`config.mk`:
```
export PLATFORM = ihp-sg13g2
export DESIGN_NAME = i2s_receiver
export DESIGN_NICKNAME = d
export VERILOG_FILES = /design/src/rtl/i2s_receiver.sv
export SDC_FILE = /design/constraint.sdc
export NUM_CORES = 1
export LEC_CHECK = 0
export BUFFER_PORTS_ARGS = -buffer_cell sg13g2_buf_2
export CORE_ASPECT_RATIO = 0.8
export CORE_MARGIN = 20
export CORE_UTILIZATION = 50
export CTS_CLUSTER_SIZE = 7
export DETAILED_ROUTE_END_ITERATION = 7
export PLACE_DENSITY_LB_ADDON = 0.2
export SYNTH_ARGS = -nofsm -noshare
export SYNTH_HDL_FRONTEND = slang
export SYNTH_SLANG_ARGS = --single-unit
```
`constraint.sdc`:
```
create_clock -name s_clk -period 1.75 [get_ports s_clk]
set_input_delay 0.35 -clock s_clk [delete_from_list [all_inputs] [get_ports s_clk]]
set_output_delay 0.35 -clock s_clk [all_outputs]
set_load 0.05 [all_outputs]
```
`src/rtl/i2s_receiver.sv`:
```
// Purpose : slave-mode I2S deserializer, serial stream -> parallel left/right words, with lock tracking.
// Latency : new pair and sample_valid appear the cycle after the 1->0 word_select edge that closes the frame.
// Backpr. : none; the serial master cannot be stalled, so each frame is presented once and then overwritten.
//
// Ports:
//   s_clk        - serial bit clock (only clock); reset - async active-low
//   word_select  - I2S WS (0 = left, 1 = right); sound_bit_in - I2S serial data, MSB first
//   left_sample / right_sample - last complete pair, SILENCE while unlocked
//   sample_valid - one-cycle pulse per delivered pair; length_error - pulses with it on a bad half length
//   locked       - high from the cycle after the first delivered pair until timeout or reset
module i2s_receiver #(
  parameter int                      SAMPLE_WIDTH   = 12,
  parameter int                      EXPECTED_BITS  = 13,
  parameter int                      TIMEOUT_CYCLES = 64,
  parameter logic [SAMPLE_WIDTH-1:0] SILENCE        = 12'h800
) (
  input  logic                    s_clk,
  input  logic                    reset,
  input  logic                    word_select,
  input  logic                    sound_bit_in,
  output logic [SAMPLE_WIDTH-1:0] left_sample,
  output logic [SAMPLE_WIDTH-1:0] right_sample,
  output logic                    sample_valid,
  output logic                    locked,
  output logic                    length_error
);

  localparam int CW = $clog2(TIMEOUT_CYCLES + 1);

  localparam logic [1:0] UNLOCKED = 2'd0;
  localparam logic [1:0] LEFT     = 2'd1;
  localparam logic [1:0] RIGHT    = 2'd2;

  logic [1:0]              state_q, state_d;
  logic                    ws_q, ws_d;
  logic [CW-1:0]           cnt_q, cnt_d;
  logic [SAMPLE_WIDTH-1:0] shift_q, shift_d;
  logic [SAMPLE_WIDTH-1:0] left_hold_q, left_hold_d;
  logic                    len_l_q, len_l_d;
  logic [SAMPLE_WIDTH-1:0] left_q, left_d;
  logic [SAMPLE_WIDTH-1:0] right_q, right_d;
  logic                    valid_q, valid_d;
  logic                    locked_q, locked_d;
  logic                    lenerr_q, lenerr_d;

  logic                    ws_edge, ws_rise, ws_fall;
  logic                    timeout;
  logic                    len_bad;
  logic [SAMPLE_WIDTH-1:0] word_now;

  assign ws_d    = word_select;
  assign ws_edge = (word_select != ws_q);
  assign ws_rise = ws_edge & ~ws_q;
  assign ws_fall = ws_edge &  ws_q;

  // cnt_q counts bits of the current half already seen; the bit arriving in an
  // edge cycle still belongs to the old word, so that half's length is cnt_q + 1.
  assign len_bad = (cnt_q != CW'(EXPECTED_BITS - 1));

  // Timeout fires on the cycle the counter would reach TIMEOUT_CYCLES; a
  // coincident edge takes priority.
  assign timeout = (state_q != UNLOCKED) && !ws_edge && (cnt_q >= CW'(TIMEOUT_CYCLES - 1));

  // Word including this cycle's bit; bits are placed left-aligned so a short
  // half leaves its unfilled LSBs at zero and bits past SAMPLE_WIDTH drop out.
  always_comb begin
    word_now = shift_q;
    for (int i = 0; i < SAMPLE_WIDTH; i++) begin
      if (int'(cnt_q) == SAMPLE_WIDTH - 1 - i) begin
        word_now[i] = sound_bit_in;
      end
    end
  end

  always_comb begin
    cnt_d = cnt_q;
    if (ws_edge) begin
      cnt_d = '0;
    end else if (cnt_q != CW'(TIMEOUT_CYCLES)) begin
      cnt_d = cnt_q + CW'(1);
    end
    shift_d = ws_edge ? '0 : word_now;
  end

  always_comb begin
    state_d     = state_q;
    left_hold_d = left_hold_q;
    len_l_d     = len_l_q;
    left_d      = left_q;
    right_d     = right_q;
    valid_d     = 1'b0;
    lenerr_d    = 1'b0;
    case (state_q)
      UNLOCKED: begin
        // Only a right->left transition marks a frame start; anything before it is partial.
        if (ws_fall) state_d = LEFT;
      end
      LEFT: begin
        if (ws_rise) begin
          left_hold_d = word_now;
          len_l_d     = len_bad;
          state_d     = RIGHT;
        end else if (timeout) begin
          state_d = UNLOCKED;
          left_d  = SILENCE;
          right_d = SILENCE;
        end
      end
      RIGHT: begin
        if (ws_fall) begin
          left_d   = left_hold_q;
          right_d  = word_now;
          valid_d  = 1'b1;
          lenerr_d = len_l_q | len_bad;
          state_d  = LEFT;
        end else if (timeout) begin
          state_d = UNLOCKED;
          left_d  = SILENCE;
          right_d = SILENCE;
        end
      end
      default: begin
        state_d = UNLOCKED;
        left_d  = SILENCE;
        right_d = SILENCE;
      end
    endcase
    // Lock is declared only once a whole frame has been delivered.
    locked_d = (state_d != UNLOCKED) && (locked_q || valid_q);
  end

  always_ff @(posedge s_clk or negedge reset) begin
    if (!reset) begin
      state_q     <= UNLOCKED;
      ws_q        <= 1'b0;
      cnt_q       <= '0;
      shift_q     <= '0;
      left_hold_q <= '0;
      len_l_q     <= 1'b0;
      left_q      <= SILENCE;
      right_q     <= SILENCE;
      valid_q     <= 1'b0;
      locked_q    <= 1'b0;
      lenerr_q    <= 1'b0;
    end else begin
      state_q     <= state_d;
      ws_q        <= ws_d;
      cnt_q       <= cnt_d;
      shift_q     <= shift_d;
      left_hold_q <= left_hold_d;
      len_l_q     <= len_l_d;
      left_q      <= left_d;
      right_q     <= right_d;
      valid_q     <= valid_d;
      locked_q    <= locked_d;
      lenerr_q    <= lenerr_d;
    end
  end

  assign left_sample  = left_q;
  assign right_sample = right_q;
  assign sample_valid = valid_q;
  assign locked       = locked_q;
  assign length_error = lenerr_q;

endmodule

```
## Word level (Yosys, flattened, before mapping)

Index checks and enable logic that the tools add are counted.

- Bits in registers: 62
- Input bits: 4
- Output and inout bits: 27
- Word-level logic and storage cells: 79

- $add $sub $neg: 1
- $lt $le $gt $ge: 1
- Equality and inequality tests: 17
- Mux-type cells: 32
- Bitwise operators: 5
- Reduce and logical (&&, ||, !) cells: 12

Operator list:

| cell | number |
|---|---|
| two-way mux 12 bit | 7 |
| case mux 12 bit (3 select lines) | 2 |
| == test 7 x 4 -> 1 bit, second input constant | 4 |
| == test 7 x 5 -> 1 bit, second input constant | 4 |
| two-way mux 1 bit | 16 |
| == test 7 x 3 -> 1 bit, second input constant | 2 |
| two-way mux 7 bit | 2 |
| two-way mux 2 bit | 4 |
| adder 7 x 1 -> 7 bit, second input constant | 1 |
| == test 7 x 2 -> 1 bit, second input constant | 1 |
| >= comparator 7 x 6 -> 1 bit, second input constant | 1 |
| logical NOT 7 bit | 1 |
| inequality test 7 x 4 -> 1 bit, second input constant | 1 |
| inequality test 7 bit, second input constant | 1 |
| case mux 2 bit (3 select lines) | 1 |
| nonzero test 2 bit | 3 |
| AND reduction 2 bit | 2 |
| logical AND 1 bit | 3 |
| bitwise AND 1 bit | 2 |
| == test 2 x 1 -> 1 bit, second input constant | 1 |
| == test 2 bit, second input constant | 1 |
| logical NOT 2 bit | 1 |
| inequality test 2 bit, second input constant | 1 |
| inverter 1 bit | 2 |
| 4 further kinds | 4 |

## Logic depth before layout (Yosys ltp)

Gate-level depths: netlist (run 1).

- Depth in word-level cells: 9
- Depth in mapped cells: 7

## Least setup slack after synthesis (run 1)

Ideal clock, no wire load.

- Kind: input to register
- From: in word_select
- To: reg len_l_q
- Setup time: 123 ps
- Arrival: 1,017 ps
- Data required time: 1,627 ps
- Slack: 611 ps
- Stages: 5
- Cells stage by stage: nor2b_1 and2_1 buf_2 buf_2 mux2_1

- Word-level cells in the longest chain between the ends: 3

RTL lines:

| item | line | source |
|---|---|---|
| from (decl) | 19 | `input logic word_select,` |
| inequality test 1 bit | 52 | `assign ws_edge = (word_select != ws_q);` |
| bitwise AND 1 bit | 53 | `assign ws_rise = ws_edge & ~ws_q;` |
| AND reduction 2 bit (no line) | - |  |
| to (signal assigned) | 151 | `len_l_q <= len_l_d;` |
| to (decl) | 39 | `logic len_l_q, len_l_d;` |

No other way between the ends.
A chain may end at the register's enable or synchronous reset.

## Worst setup path after layout (run 1)

- From: reg state_q[1]
- To: reg left_q[7], in the netlist left_sample[7]

- Word-level cells in the longest chain between the ends: 6
- Elaborated cells between the ends (all ways): 13
- Those cells by class: eq/ne (3); mux (4); bitwise (1); reduce/logical (5)

RTL lines:

| item | line | source |
|---|---|---|
| from (decl) | 34 | `logic [1:0] state_q, state_d;` |
| from (signal assigned) | 146 | `state_q <= state_d;` |
| nonzero test 2 bit | 62 | `assign timeout = (state_q != UNLOCKED) && !ws_edge && (cnt_q >= CW'(TIMEOUT_CYCLES - 1));` |
| logical AND 1 bit (2 in a row) | 62 |  |
| two-way mux 12 bit | - |  |
| two-way mux 12 bit, on equally long branches | - |  |
| case mux 12 bit (3 select lines) | 93 | `case (state_q)` |
| to (signal assigned) | 152 | `left_q <= left_d;` |
| to (decl) | 40 | `logic [SAMPLE_WIDTH-1:0] left_q, left_d;` |

Several ways; a longest one is shown, not always the timed one. The select of a mux whose other input is x is not followed.

==> impl_metrics.env, run 1 <==
export IMPL_seqPwrFrac_pct=56.3
export IMPL_whs_path_depth=1
export IMPL_swShare_pct=21.98
export IMPL_wl_metal2_um=4515
export IMPL_syn2layout_area_growth_pct=13.42
export IMPL_endpoint_kind="flip-flop"
export IMPL_die_area_sq_mm=0.02030
export IMPL_min_period_ns=1.419
export IMPL_vias=2024
export IMPL_dpl_cell_area_sq_mm=0.005530
export IMPL_utilization_pct=59.99
export IMPL_die_y_um=131.5
export IMPL_synth_common_cells="62 x dfrbpq_1, 26 x mux2_1, 24 x a21o_1"
export IMPL_setup_viol=0
export IMPL_die_w_um=154.4
export IMPL_num_nets_final=326
export IMPL_post_route_drc_count=0
export IMPL_final_layout_size_suffix_gt1_share_pct=16.77
export IMPL_fillers=517
export IMPL_start_util_pct=52.89
export IMPL_cp_arrival_ns=1.63
export IMPL_core_sq_mm=0.009890
export IMPL_antenna_left=0
export IMPL_grt_max_degree=17
export IMPL_finalHoldViolations=0
export IMPL_multi_input_area_sq_mm=0.001885
export IMPL_worst_pin_slew_ns=0.2313
export IMPL_cts_resized=0
export IMPL_worst_setup_path_start_kind="flip-flop"
export IMPL_synth_fp_nets=260
export IMPL_tritoncts="done"
export IMPL_drt_iter0_markers=98
export IMPL_ios=31
export IMPL_violations="max-fanout violations"
export IMPL_cp_max_fo=8
export IMPL_ys_warnings_count=1
export IMPL_place_hpwl_um=6616
export IMPL_power_density_mw_per_mm2=663.4
export IMPL_syn_area_sq_mm=0.005231
export IMPL_synth_seq_cells=62
export IMPL_synthXorXnorAreaFrac_pct=1.110
export IMPL_dr_wl_metal4_um=36
export IMPL_reg2reg_depth=6
export IMPL_finalCritPeriodShare_pct=81.09
export IMPL_synth_cells=256
export IMPL_path_class="flip-flop to flip-flop"
export IMPL_r2r_start="state_q[1]"
export IMPL_skew_ns=0.003811
export IMPL_cts_inserted_buffers=17
export IMPL_pwr_share_clk_pct=27.4
export IMPL_hp_start="word_select"
export IMPL_ys_types=27
export IMPL_io_buffer_count=30
export IMPL_grt_overflow=0
export IMPL_core_rowCount=23
export IMPL_clk_path_buf_depth=2
export IMPL_outcome="finished, violations left"
export IMPL_tns_ns=0
export IMPL_syn_avg_cell_area_sq_um=20.43
export IMPL_leakagePower_uw=0.2809
export IMPL_maxSlewHeadroom_pct=90.78
export IMPL_tap_cells=0
export IMPL_rsz0062_at_grt="no"
export IMPL_hold_path_class="input port to flip-flop"
export IMPL_via_per_inst=6.286
export IMPL_drv_fanout=1
export IMPL_synthTopCellsByArea="dfrbpq_1 58%, mux2_1 9.0%, a21o_1 5.8%"
export IMPL_report_final_slew_viol_count=0
export IMPL_design_area_sq_mm=0.005933
export IMPL_yosysMostFrequentCell="dfrbpq_1"
export IMPL_cts_hold_buf=0
export IMPL_yosysTopAreaCellShare_pct=58.06
export IMPL_p_int_uw=3071
export IMPL_cts_sinks=62
export IMPL_r2r_slack_ns=0.33
export IMPL_diodes=0
export IMPL_clkTransAtPathRegs_ns=0.03
export IMPL_grt_pass1_wl_um=13850
export IMPL_p_comb_share_pct=16.2
export IMPL_synth_top_flop_cell="dfrbpq_1"
export IMPL_antenna_found_initial=0
export IMPL_synth_top_area_cell="dfrbpq_1"
export IMPL_worst_r2r_endpoint="left_sample[7]"
export IMPL_yosys_area_share_simple_pct=14.19
export IMPL_synth_compound_area_share_pct=11.72
export IMPL_grt_pass1_vias=2129
export IMPL_cts_setup_buffers=0
export IMPL_clock_latency_ns=0.33
export IMPL_seq_area_sq_mm=0.003037
export IMPL_gp_congestion=0.4909
export IMPL_clock_root_buffer="buf_4"
export IMPL_fmax_ghz=0.7047
export IMPL_post_drt_wl_per_cell_um=26.83
export IMPL_yosysSeqAreaShare_pct=58.06
export IMPL_worstHoldEndpoint="ws_q"
export IMPL_htree_levels=4
export IMPL_gr_usage_all_layers_pct=6.085
export IMPL_synth_comb_area_leader="simple AND/OR/NAND/NOR gates"
export IMPL_drt_wl_total_um=8638
export IMPL_vdd_drop_max_uv=8172
export IMPL_max_cap_violations=0
export IMPL_p_sw_uw=865.0
export IMPL_metal3_length_um=4084
export IMPL_first_pass_iters=4
export IMPL_synth_area_mux_share_pct=9.018
export IMPL_required_ns=1.97
-- power groups by stage --
stage | combinational (uW) | clock [uW] | sequential, uW
detailed placement | 638 | 0 | 2240
finish | 640 | 1080 | 2220
global placement | 626 | 0 | 2230
CTS | 640 | 1100 | 2220
global route | 691 | 1150 | 2230
floorplan | 392 | 0 | 2300
-- registers in the layout, indices dropped and copies added (netlist names) --
register,count
left_sample,12
len_l_q,1
left_hold_q,12
state_q,2
length_error,1
shift_q,12
cnt_q,7
sample_valid,1
locked,1
right_sample,12
ws_q,1
-- critical path, cell delays in order, from the launching register on --
cell	delay, ns
dfrbpq_1	0.21
buf_1	0.17
nor2b_1	0.26
and2_1	0.24
buf_1	0.21
and2_1	0.14
a21o_1	0.07
-- cell usage in the layout (no fill, tap or decap), drive strengths merged, types with 9 or more instances in the layout --
cell    instances
a221oi         14
mux2           26
nor2           13
dfrbpq         62
inv            20
nor2b          20
a21o           24
nand3           9
and2           14
buf            79
-- stage by stage --
stage | worst slack (ns) | power, uW | hold slack (ns) | instances
global route | 0.2230 | 4067 | 0.1207 | 322
CTS | 0.3401 | 3962 | 0.1283 | 322
global placement | 0.3863 | 2859 | 0.2993 | 303
floorplan | 0.6107 | 2691 | 0.2862 | 256
finish | 0.3309 | 3936 | 0.1433 | 322
detailed placement | 0.3090 | 2874 | 0.3016 | 303
-- cells by family (layout without fill, tap and decap cells) --
logic type	Yosys count	count (layout)
muxes	26	26
DFF	62	62
buffers and inverters	33	99
xor gates and xnor gates	4	4
AOI/OAI and AO/OA	49	49
and+or+nand+nor	82	82
-- how the worst max path moves through the flow --
stage | startpoint | to | slack (ns) | cells after the start
CTS | state_q[1] | left_sample[7] | 0.34 | 6
floorplan | word_select | len_l_q | 0.61 | 5
detailed placement | word_select | right_sample[5] | 0.31 | 7
finish | state_q[1] | left_sample[7] | 0.33 | 6
global placement | state_q[1] | left_sample[5] | 0.39 | 6
global route | state_q[1] | left_sample[7] | 0.22 | 6
-- cell type report --
type                    instances  area share [%]
flip-flops and latches         62           51.19
multi-input cells             161           31.77
repair buffers                 62           8.593
clock buffers                  17           6.605
inverters                      18           1.651
clock inverters                 2          0.1835
-- layer usage --
metal / global-route usage, % / share of wire, % / vias up
Metal1: - / - / 1068
Metal2: 14.32 / 52 / 942
Metal3: 10.40 / 47 / 12
Metal4: 0.04497 / 0.42 / 2
Metal5: 0 / 0.012 / -
No activity file was read; power rests on OpenSTA's default activity.
==> inputs of run 2 (changes only) <==
clock period = 1.5 ns   (was 1.75 ns; I/O delays follow)
==> run 2 against run 1 <==
The run still ends with max-fanout violations unresolved. Maximum frequency rose by 13%. First-iteration DRC count rose by 1.0%. Design area rose by 0.49%. Non-clock buffer count fell by 1. Sequential power rose by 16%. Critical endpoint is now shift_q[7]. Largest power group unchanged.
==> impl_metrics.env, run 2 (synthesized netlist as in run 1, its figures left out) <==
export IMPL_via_per_inst=6.274
export IMPL_core_rowCount=23
export IMPL_clock_latency_ns=0.32
export IMPL_min_period_ns=1.252
export IMPL_cp_depth=6
export IMPL_critPathTopFamily="simple AND/OR/NAND/NOR gates"
export IMPL_io_buffer_count=30
export IMPL_skew_ns=0.006153
export IMPL_maxSlewHeadroom_pct=88.11
export IMPL_die_y_um=131.5
export IMPL_antenna_left=0
export IMPL_clkTransAtPathRegs_ns=0.03
export IMPL_seqPwrFrac_pct=56.3
export IMPL_cp_num_buf_inv=2
export IMPL_ios=31
export IMPL_metal3_length_um=4244
export IMPL_grt_overflow=0
export IMPL_worst_path_largest_cell_delay_ns=0.21
export IMPL_die_area_sq_mm=0.02030
export IMPL_cts_hold_buf=0
export IMPL_num_nets_final=325
export IMPL_clock_root_buffer="buf_4"
export IMPL_endpoint_kind="flip-flop"
export IMPL_place_hpwl_um=6595
export IMPL_worst_r2r_endpoint="shift_q[7]"
export IMPL_tns_ns=0
export IMPL_power_density_mw_per_mm2=769.9
export IMPL_outcome="finished, violations left"
export IMPL_violations="max-fanout violations"
export IMPL_grt_pass1_wl_um=14160
export IMPL_r2r_start="cnt_q[3]"
export IMPL_final_layout_size_suffix_gt1_share_pct=18.69
export IMPL_layout_commonest_cell="dfrbpq_1"
export IMPL_cts_resized=0
export IMPL_die_w_um=154.4
export IMPL_cts_setup_buffers=0
export IMPL_final_cell_mix="62 x dfrbpq_1, 36 x buf_2, 26 x mux2_1, 24 x a21o_1, 22 x buf_1"
export IMPL_tritoncts="done"
export IMPL_antenna_found_initial=0
export IMPL_worst_setup_path_start_kind="flip-flop"
export IMPL_finalCritPeriodShare_pct=83.47
export IMPL_rsz0062_at_grt="no"
export IMPL_dr_wl_metal4_um=123
export IMPL_drv_fanout=1
export IMPL_dpl_cell_area_sq_mm=0.005559
export IMPL_crit_path_start="cnt_q[3]"
export IMPL_cp_max_fo=8
export IMPL_required_ns=1.70
export IMPL_post_drt_wl_per_cell_um=26.96
export IMPL_critPathSlowestCell="mux2_1"
export IMPL_cp_arrival_ns=1.45
export IMPL_p_int_uw=3592
export IMPL_reg2reg_depth=6
export IMPL_top_layer_used="Metal4"
export IMPL_max_cap_violations=0
export IMPL_gp_congestion=0.4906
export IMPL_clk_path_buf_depth=2
export IMPL_hold_path_class="input port to flip-flop"
export IMPL_drt_iter0_markers=99
export IMPL_swShare_pct=21.75
export IMPL_post_route_drc_count=0
export IMPL_cts_inserted_buffers=17
export IMPL_crit_chain="buf_1 -> nor3_2 -> buf_1 -> nand3_1 -> mux2_1 -> nor2b_1"
export IMPL_report_final_slew_viol_count=0
export IMPL_pwr_share_clk_pct=27.2
export IMPL_finalHoldViolations=0
export IMPL_p_comb_share_pct=16.5
export IMPL_htree_levels=4
export IMPL_worst_pin_slew_ns=0.2980
export IMPL_vias=2014
export IMPL_diodes=0
export IMPL_tap_cells=0
export IMPL_gr_usage_all_layers_pct=6.227
export IMPL_start_util_pct=52.89
export IMPL_path_class="flip-flop to flip-flop"
export IMPL_path_common_cell="buf_1"
export IMPL_syn2layout_area_growth_pct=13.98
export IMPL_first_pass_iters=4
export IMPL_cts_sinks=62
export IMPL_grt_max_degree=17
export IMPL_setup_viol=0
export IMPL_critPathCapture="shift_q[7]"
export IMPL_core_sq_mm=0.009890
export IMPL_fmax_ghz=0.7987
export IMPL_vdd_drop_max_uv=18830
export IMPL_p_sw_uw=998.4
export IMPL_wl_metal2_um=4285
export IMPL_grt_pass1_vias=2222
export IMPL_leakagePower_uw=0.2837
export IMPL_drt_wl_total_um=8653
export IMPL_fillers=488
export IMPL_design_area_sq_mm=0.005962
export IMPL_r2r_slack_ns=0.25
[run 2: cell types whose count changed in the layout (fill, tap and decap cells not counted), sizes merged]
cell and change:
buf -1
[run 2: routing by layer]
metal	GRT usage, %	up-vias
Metal5	0	-
Metal4	0	0
Metal2	14.14	911
Metal1	-	1070
Metal3	11.07	33
[run 2: area by class of cell]
cell class / count / area (sq um) / share of cell area [%]
clock buffer: 17 / 391.9 / 6.573
timing repair buffer: 61 / 538.9 / 9.038
clock inverter: 2 / 10.89 / 0.1826
sequential: 62 / 3037 / 50.94
multi-input combinational: 161 / 1885 / 31.62
inverter: 18 / 97.98 / 1.643
[run 2: worst min-delay path by stage]
stage / from / to / slack [ns] / cells after the start
after floorplan: right_sample[11] / right_sample[11] / 0.29 / 2
after global placement: left_sample[9] / left_sample[9] / 0.30 / 1
after detailed placement: left_sample[9] / left_sample[9] / 0.30 / 1
after CTS: word_select / ws_q / 0.08 / 1
after global routing: word_select / ws_q / 0.06 / 1
final: word_select / ws_q / 0.09 / 1
[run 2: power by group through the flow]
stage               clock, uW  sequential, uW  combinational, uW
floorplan                   0            2680                458
global placement            0            2600                752
detailed placement          0            2600                759
CTS                      1280            2580                763
global route             1340            2590                824
finish                   1250            2580                759
[run 2: stage by stage]
step	total power, uW	util [%]	std cells	setup WS (ns)	hold WS (ns)
6_report	4590	60.28	321	0.2479	0.09408
5_1_grt	4756	60.28	321	0.1273	0.06096
4_1_cts	4620	60.28	321	0.2281	0.08258
3_5_place_dp	3363	56.21	302	0.1766	0.3007
3_3_place_gp	3357	56.21	302	0.1905	0.2978
2_1_floorplan	3139	-	256	0.4107	0.2862
==> inputs of run 3 (changes only) <==
ABC_AREA = 1   (was unset)
clock period = 1.25 ns   (was 1.5 ns; I/O delays follow)
==> run 3 against run 2 <==
The run still ends with max-fanout violations unresolved. Register-to-register slack worse by 0.14 ns. Final cell count up 15%. Die area down 2.4%. Largest cell class unchanged. Largest power group unchanged. Highest routed layer is now Metal5.
==> impl_metrics.env, run 3 <==
export IMPL_outcome="finished, violations left"
export IMPL_violations="max-fanout violations"
export IMPL_htree_levels=4
export IMPL_ys_warnings_count=1
export IMPL_num_nets_final=372
export IMPL_place_ws_ns=0.07187
export IMPL_core_sq_mm=0.009723
export IMPL_syn2layout_area_growth_pct=18.06
export IMPL_cp_max_fo=6
export IMPL_yosysMostFrequentCell="dfrbpq_1"
export IMPL_drv_fanout=1
export IMPL_clock_latency_ns=0.33
export IMPL_ios=31
export IMPL_ys_types=20
export IMPL_antenna_found_initial=0
export IMPL_drt_iter0_markers=66
export IMPL_start_util_pct=51.97
export IMPL_die_y_um=129.9
export IMPL_synth_common_cells="62 x dfrbpq_1, 51 x nor2_1, 46 x nand2_2"
export IMPL_die_area_sq_mm=0.01980
export IMPL_power_density_mw_per_mm2=935.3
export IMPL_cts_inserted_buffers=17
export IMPL_endpoint_kind="flip-flop"
export IMPL_cts_hold_buf=0
export IMPL_worst_slack_ns=0.1052
export IMPL_yosysSeqAreaShare_pct=60.11
export IMPL_grt_pass1_wl_um=12970
export IMPL_tns_ns=0
export IMPL_leakagePower_uw=0.2669
export IMPL_worst_setup_path_start_kind="flip-flop"
export IMPL_synthTopCellsByArea="dfrbpq_1 60%, nand2_2 9.9%, nor2_1 7.3%"
export IMPL_maxSlewHeadroom_pct=90.89
export IMPL_reg2reg_depth=8
export IMPL_vdd_drop_max_uv=14370
export IMPL_max_cap_violations=0
export IMPL_syn_area_sq_mm=0.005053
export IMPL_gp_congestion=0.5085
export IMPL_diodes=0
export IMPL_report_final_slew_viol_count=0
export IMPL_total_power_uw=5580
export IMPL_synth_top_area_cell="dfrbpq_1"
export IMPL_tap_cells=0
export IMPL_place_hpwl_um=5949
export IMPL_clk_path_buf_depth=2
export IMPL_yosysTopAreaCellShare_pct=60.11
export IMPL_setup_viol=0
export IMPL_post_drt_wl_per_cell_um=20.93
export IMPL_core_rowCount=23
export IMPL_fillers=528
export IMPL_finalCritPeriodShare_pct=91.58
export IMPL_min_period_ns=1.145
export IMPL_synth_top_flop_cell="dfrbpq_1"
export IMPL_skew_ns=0.004145
export IMPL_final_cell_mix="62 x dfrbpq_1, 51 x nor2_1, 46 x nand2_2, 43 x nand2_1, 37 x buf_2"
export IMPL_gr_usage_all_layers_pct=5.739
export IMPL_clock_root_buffer="buf_4"
export IMPL_path_class="flip-flop to flip-flop"
export IMPL_required_ns=1.46
export IMPL_antenna_left=0
export IMPL_die_w_um=152.4
export IMPL_drt_wl_total_um=7703
export IMPL_dp_cells=348
export IMPL_synth_seq_cells=62
export IMPL_tritoncts="done"
export IMPL_rsz0062_at_grt="no"
export IMPL_grt_pass1_vias=2298
export IMPL_final_layout_size_suffix_gt1_share_pct=30.98
export IMPL_first_pass_iters=4
export IMPL_layout_commonest_cell="dfrbpq_1"
export IMPL_fin_cells=368
export IMPL_synth_cells=296
export IMPL_syn_avg_cell_area_sq_um=17.07
export IMPL_finalHoldViolations=0
export IMPL_fmax_ghz=0.8735
export IMPL_io_buffer_count=30
export IMPL_hold_path_class="input port to flip-flop"
export IMPL_grt_max_degree=17
export IMPL_whs_path_depth=1
export IMPL_cp_arrival_ns=1.36
export IMPL_via_per_inst=5.503
export IMPL_post_route_drc_count=0
export IMPL_cts_sinks=62
export IMPL_clkTransAtPathRegs_ns=0.03
export IMPL_grt_overflow=0
export IMPL_vias=2025
export IMPL_synth_fp_nets=300
export IMPL_worst_pin_slew_ns=0.2283
run 3: cell count changes in the layout (fill, tap and decap cells not counted), sizes merged, moves of 14 or more:
cell    before  now
a21o        24    0
a21oi        6   28
a221oi      14    0
mux2        26    0
nand2        7   89
nor2        13   52
nor2b       20    5
run 3: worst paths after layout:
path	slack [ns]	startpoint	end
max	0.11	cnt_q[5]	right_sample[7]
min	0.04	word_select	ws_q
max reg2reg	0.11	cnt_q[5]	right_sample[7]
min reg2reg	0.28	right_sample[9]	right_sample[9]
max in group asynchronous	0.73	reset	right_sample[0]
min in group asynchronous	0.17	reset	shift_q[6]
run 3: repair_timing:
| action | in CTS | in global routing |
|---|---|---|
| setup buffers | 0 | 1 |
| gates resized for setup | 0 | 3 |
| endpoints found under the setup margin | 0 | 19 |
run 3: power by group:
| part | total (uW) | internal [uW] | switching, uW |
|---|---|---|---|
| sequential | 3250 | 3140 | 108 |
| clock | 1490 | 966 | 522 |
| combinational | 841 | 290 | 551 |
| total | 5580 | 4400 | 1180 |
run 3: cell families after synthesis:
kind of cell | Yosys count | synth area share (%)
buffers and inverters | 28 | 4.022
AOI/OAI and AO/OA | 30 | 5.386
xor gates and xnor gates | 1 | 0.2873
and+or+nand+nor | 175 | 30.20
DFF | 62 | 60.11
run 3: worst max-delay path, cell delays in order (launching register included):
cell and delay [ns]:
dfrbpq_1 0.20, nor2_1 0.11, nand2_2 0.13, nor3_2 0.16
nand2_1 0.12, nor2_1 0.10, a21oi_2 0.07, nand2b_1 0.11
nand2_2 0.04
run 3: area by class of cell:
type,count,area (sq um),area share (%)
Clock inverter,2,10.89,0.1825
Multi-Input combinational cell,206,1823,30.57
Timing Repair Buffer,61,589.7,9.884
Clock buffer,17,391.9,6.569
Sequential cell,62,3037,50.91
Inverter,20,112.5,1.886
run 3: per-stage QoR:
stage          hold WS, ns  util, %  area [sq um]
2_1_floorplan       0.2688        -          5053
3_3_place_gp        0.2779    56.99          5541
3_5_place_dp        0.2773    56.99          5541
4_1_cts            0.02994    61.13          5944
5_1_grt            0.01419    61.35          5966
6_report           0.04048    61.35          5966
run 3: metal layers:
layer | up-vias | track usage, % | routed length, um
Metal5 | - | 0 | 14
Metal4 | 3 | 0 | 28
Metal3 | 7 | 10.43 | 3709
Metal2 | 889 | 12.73 | 3950
Metal1 | 1126 | - | -
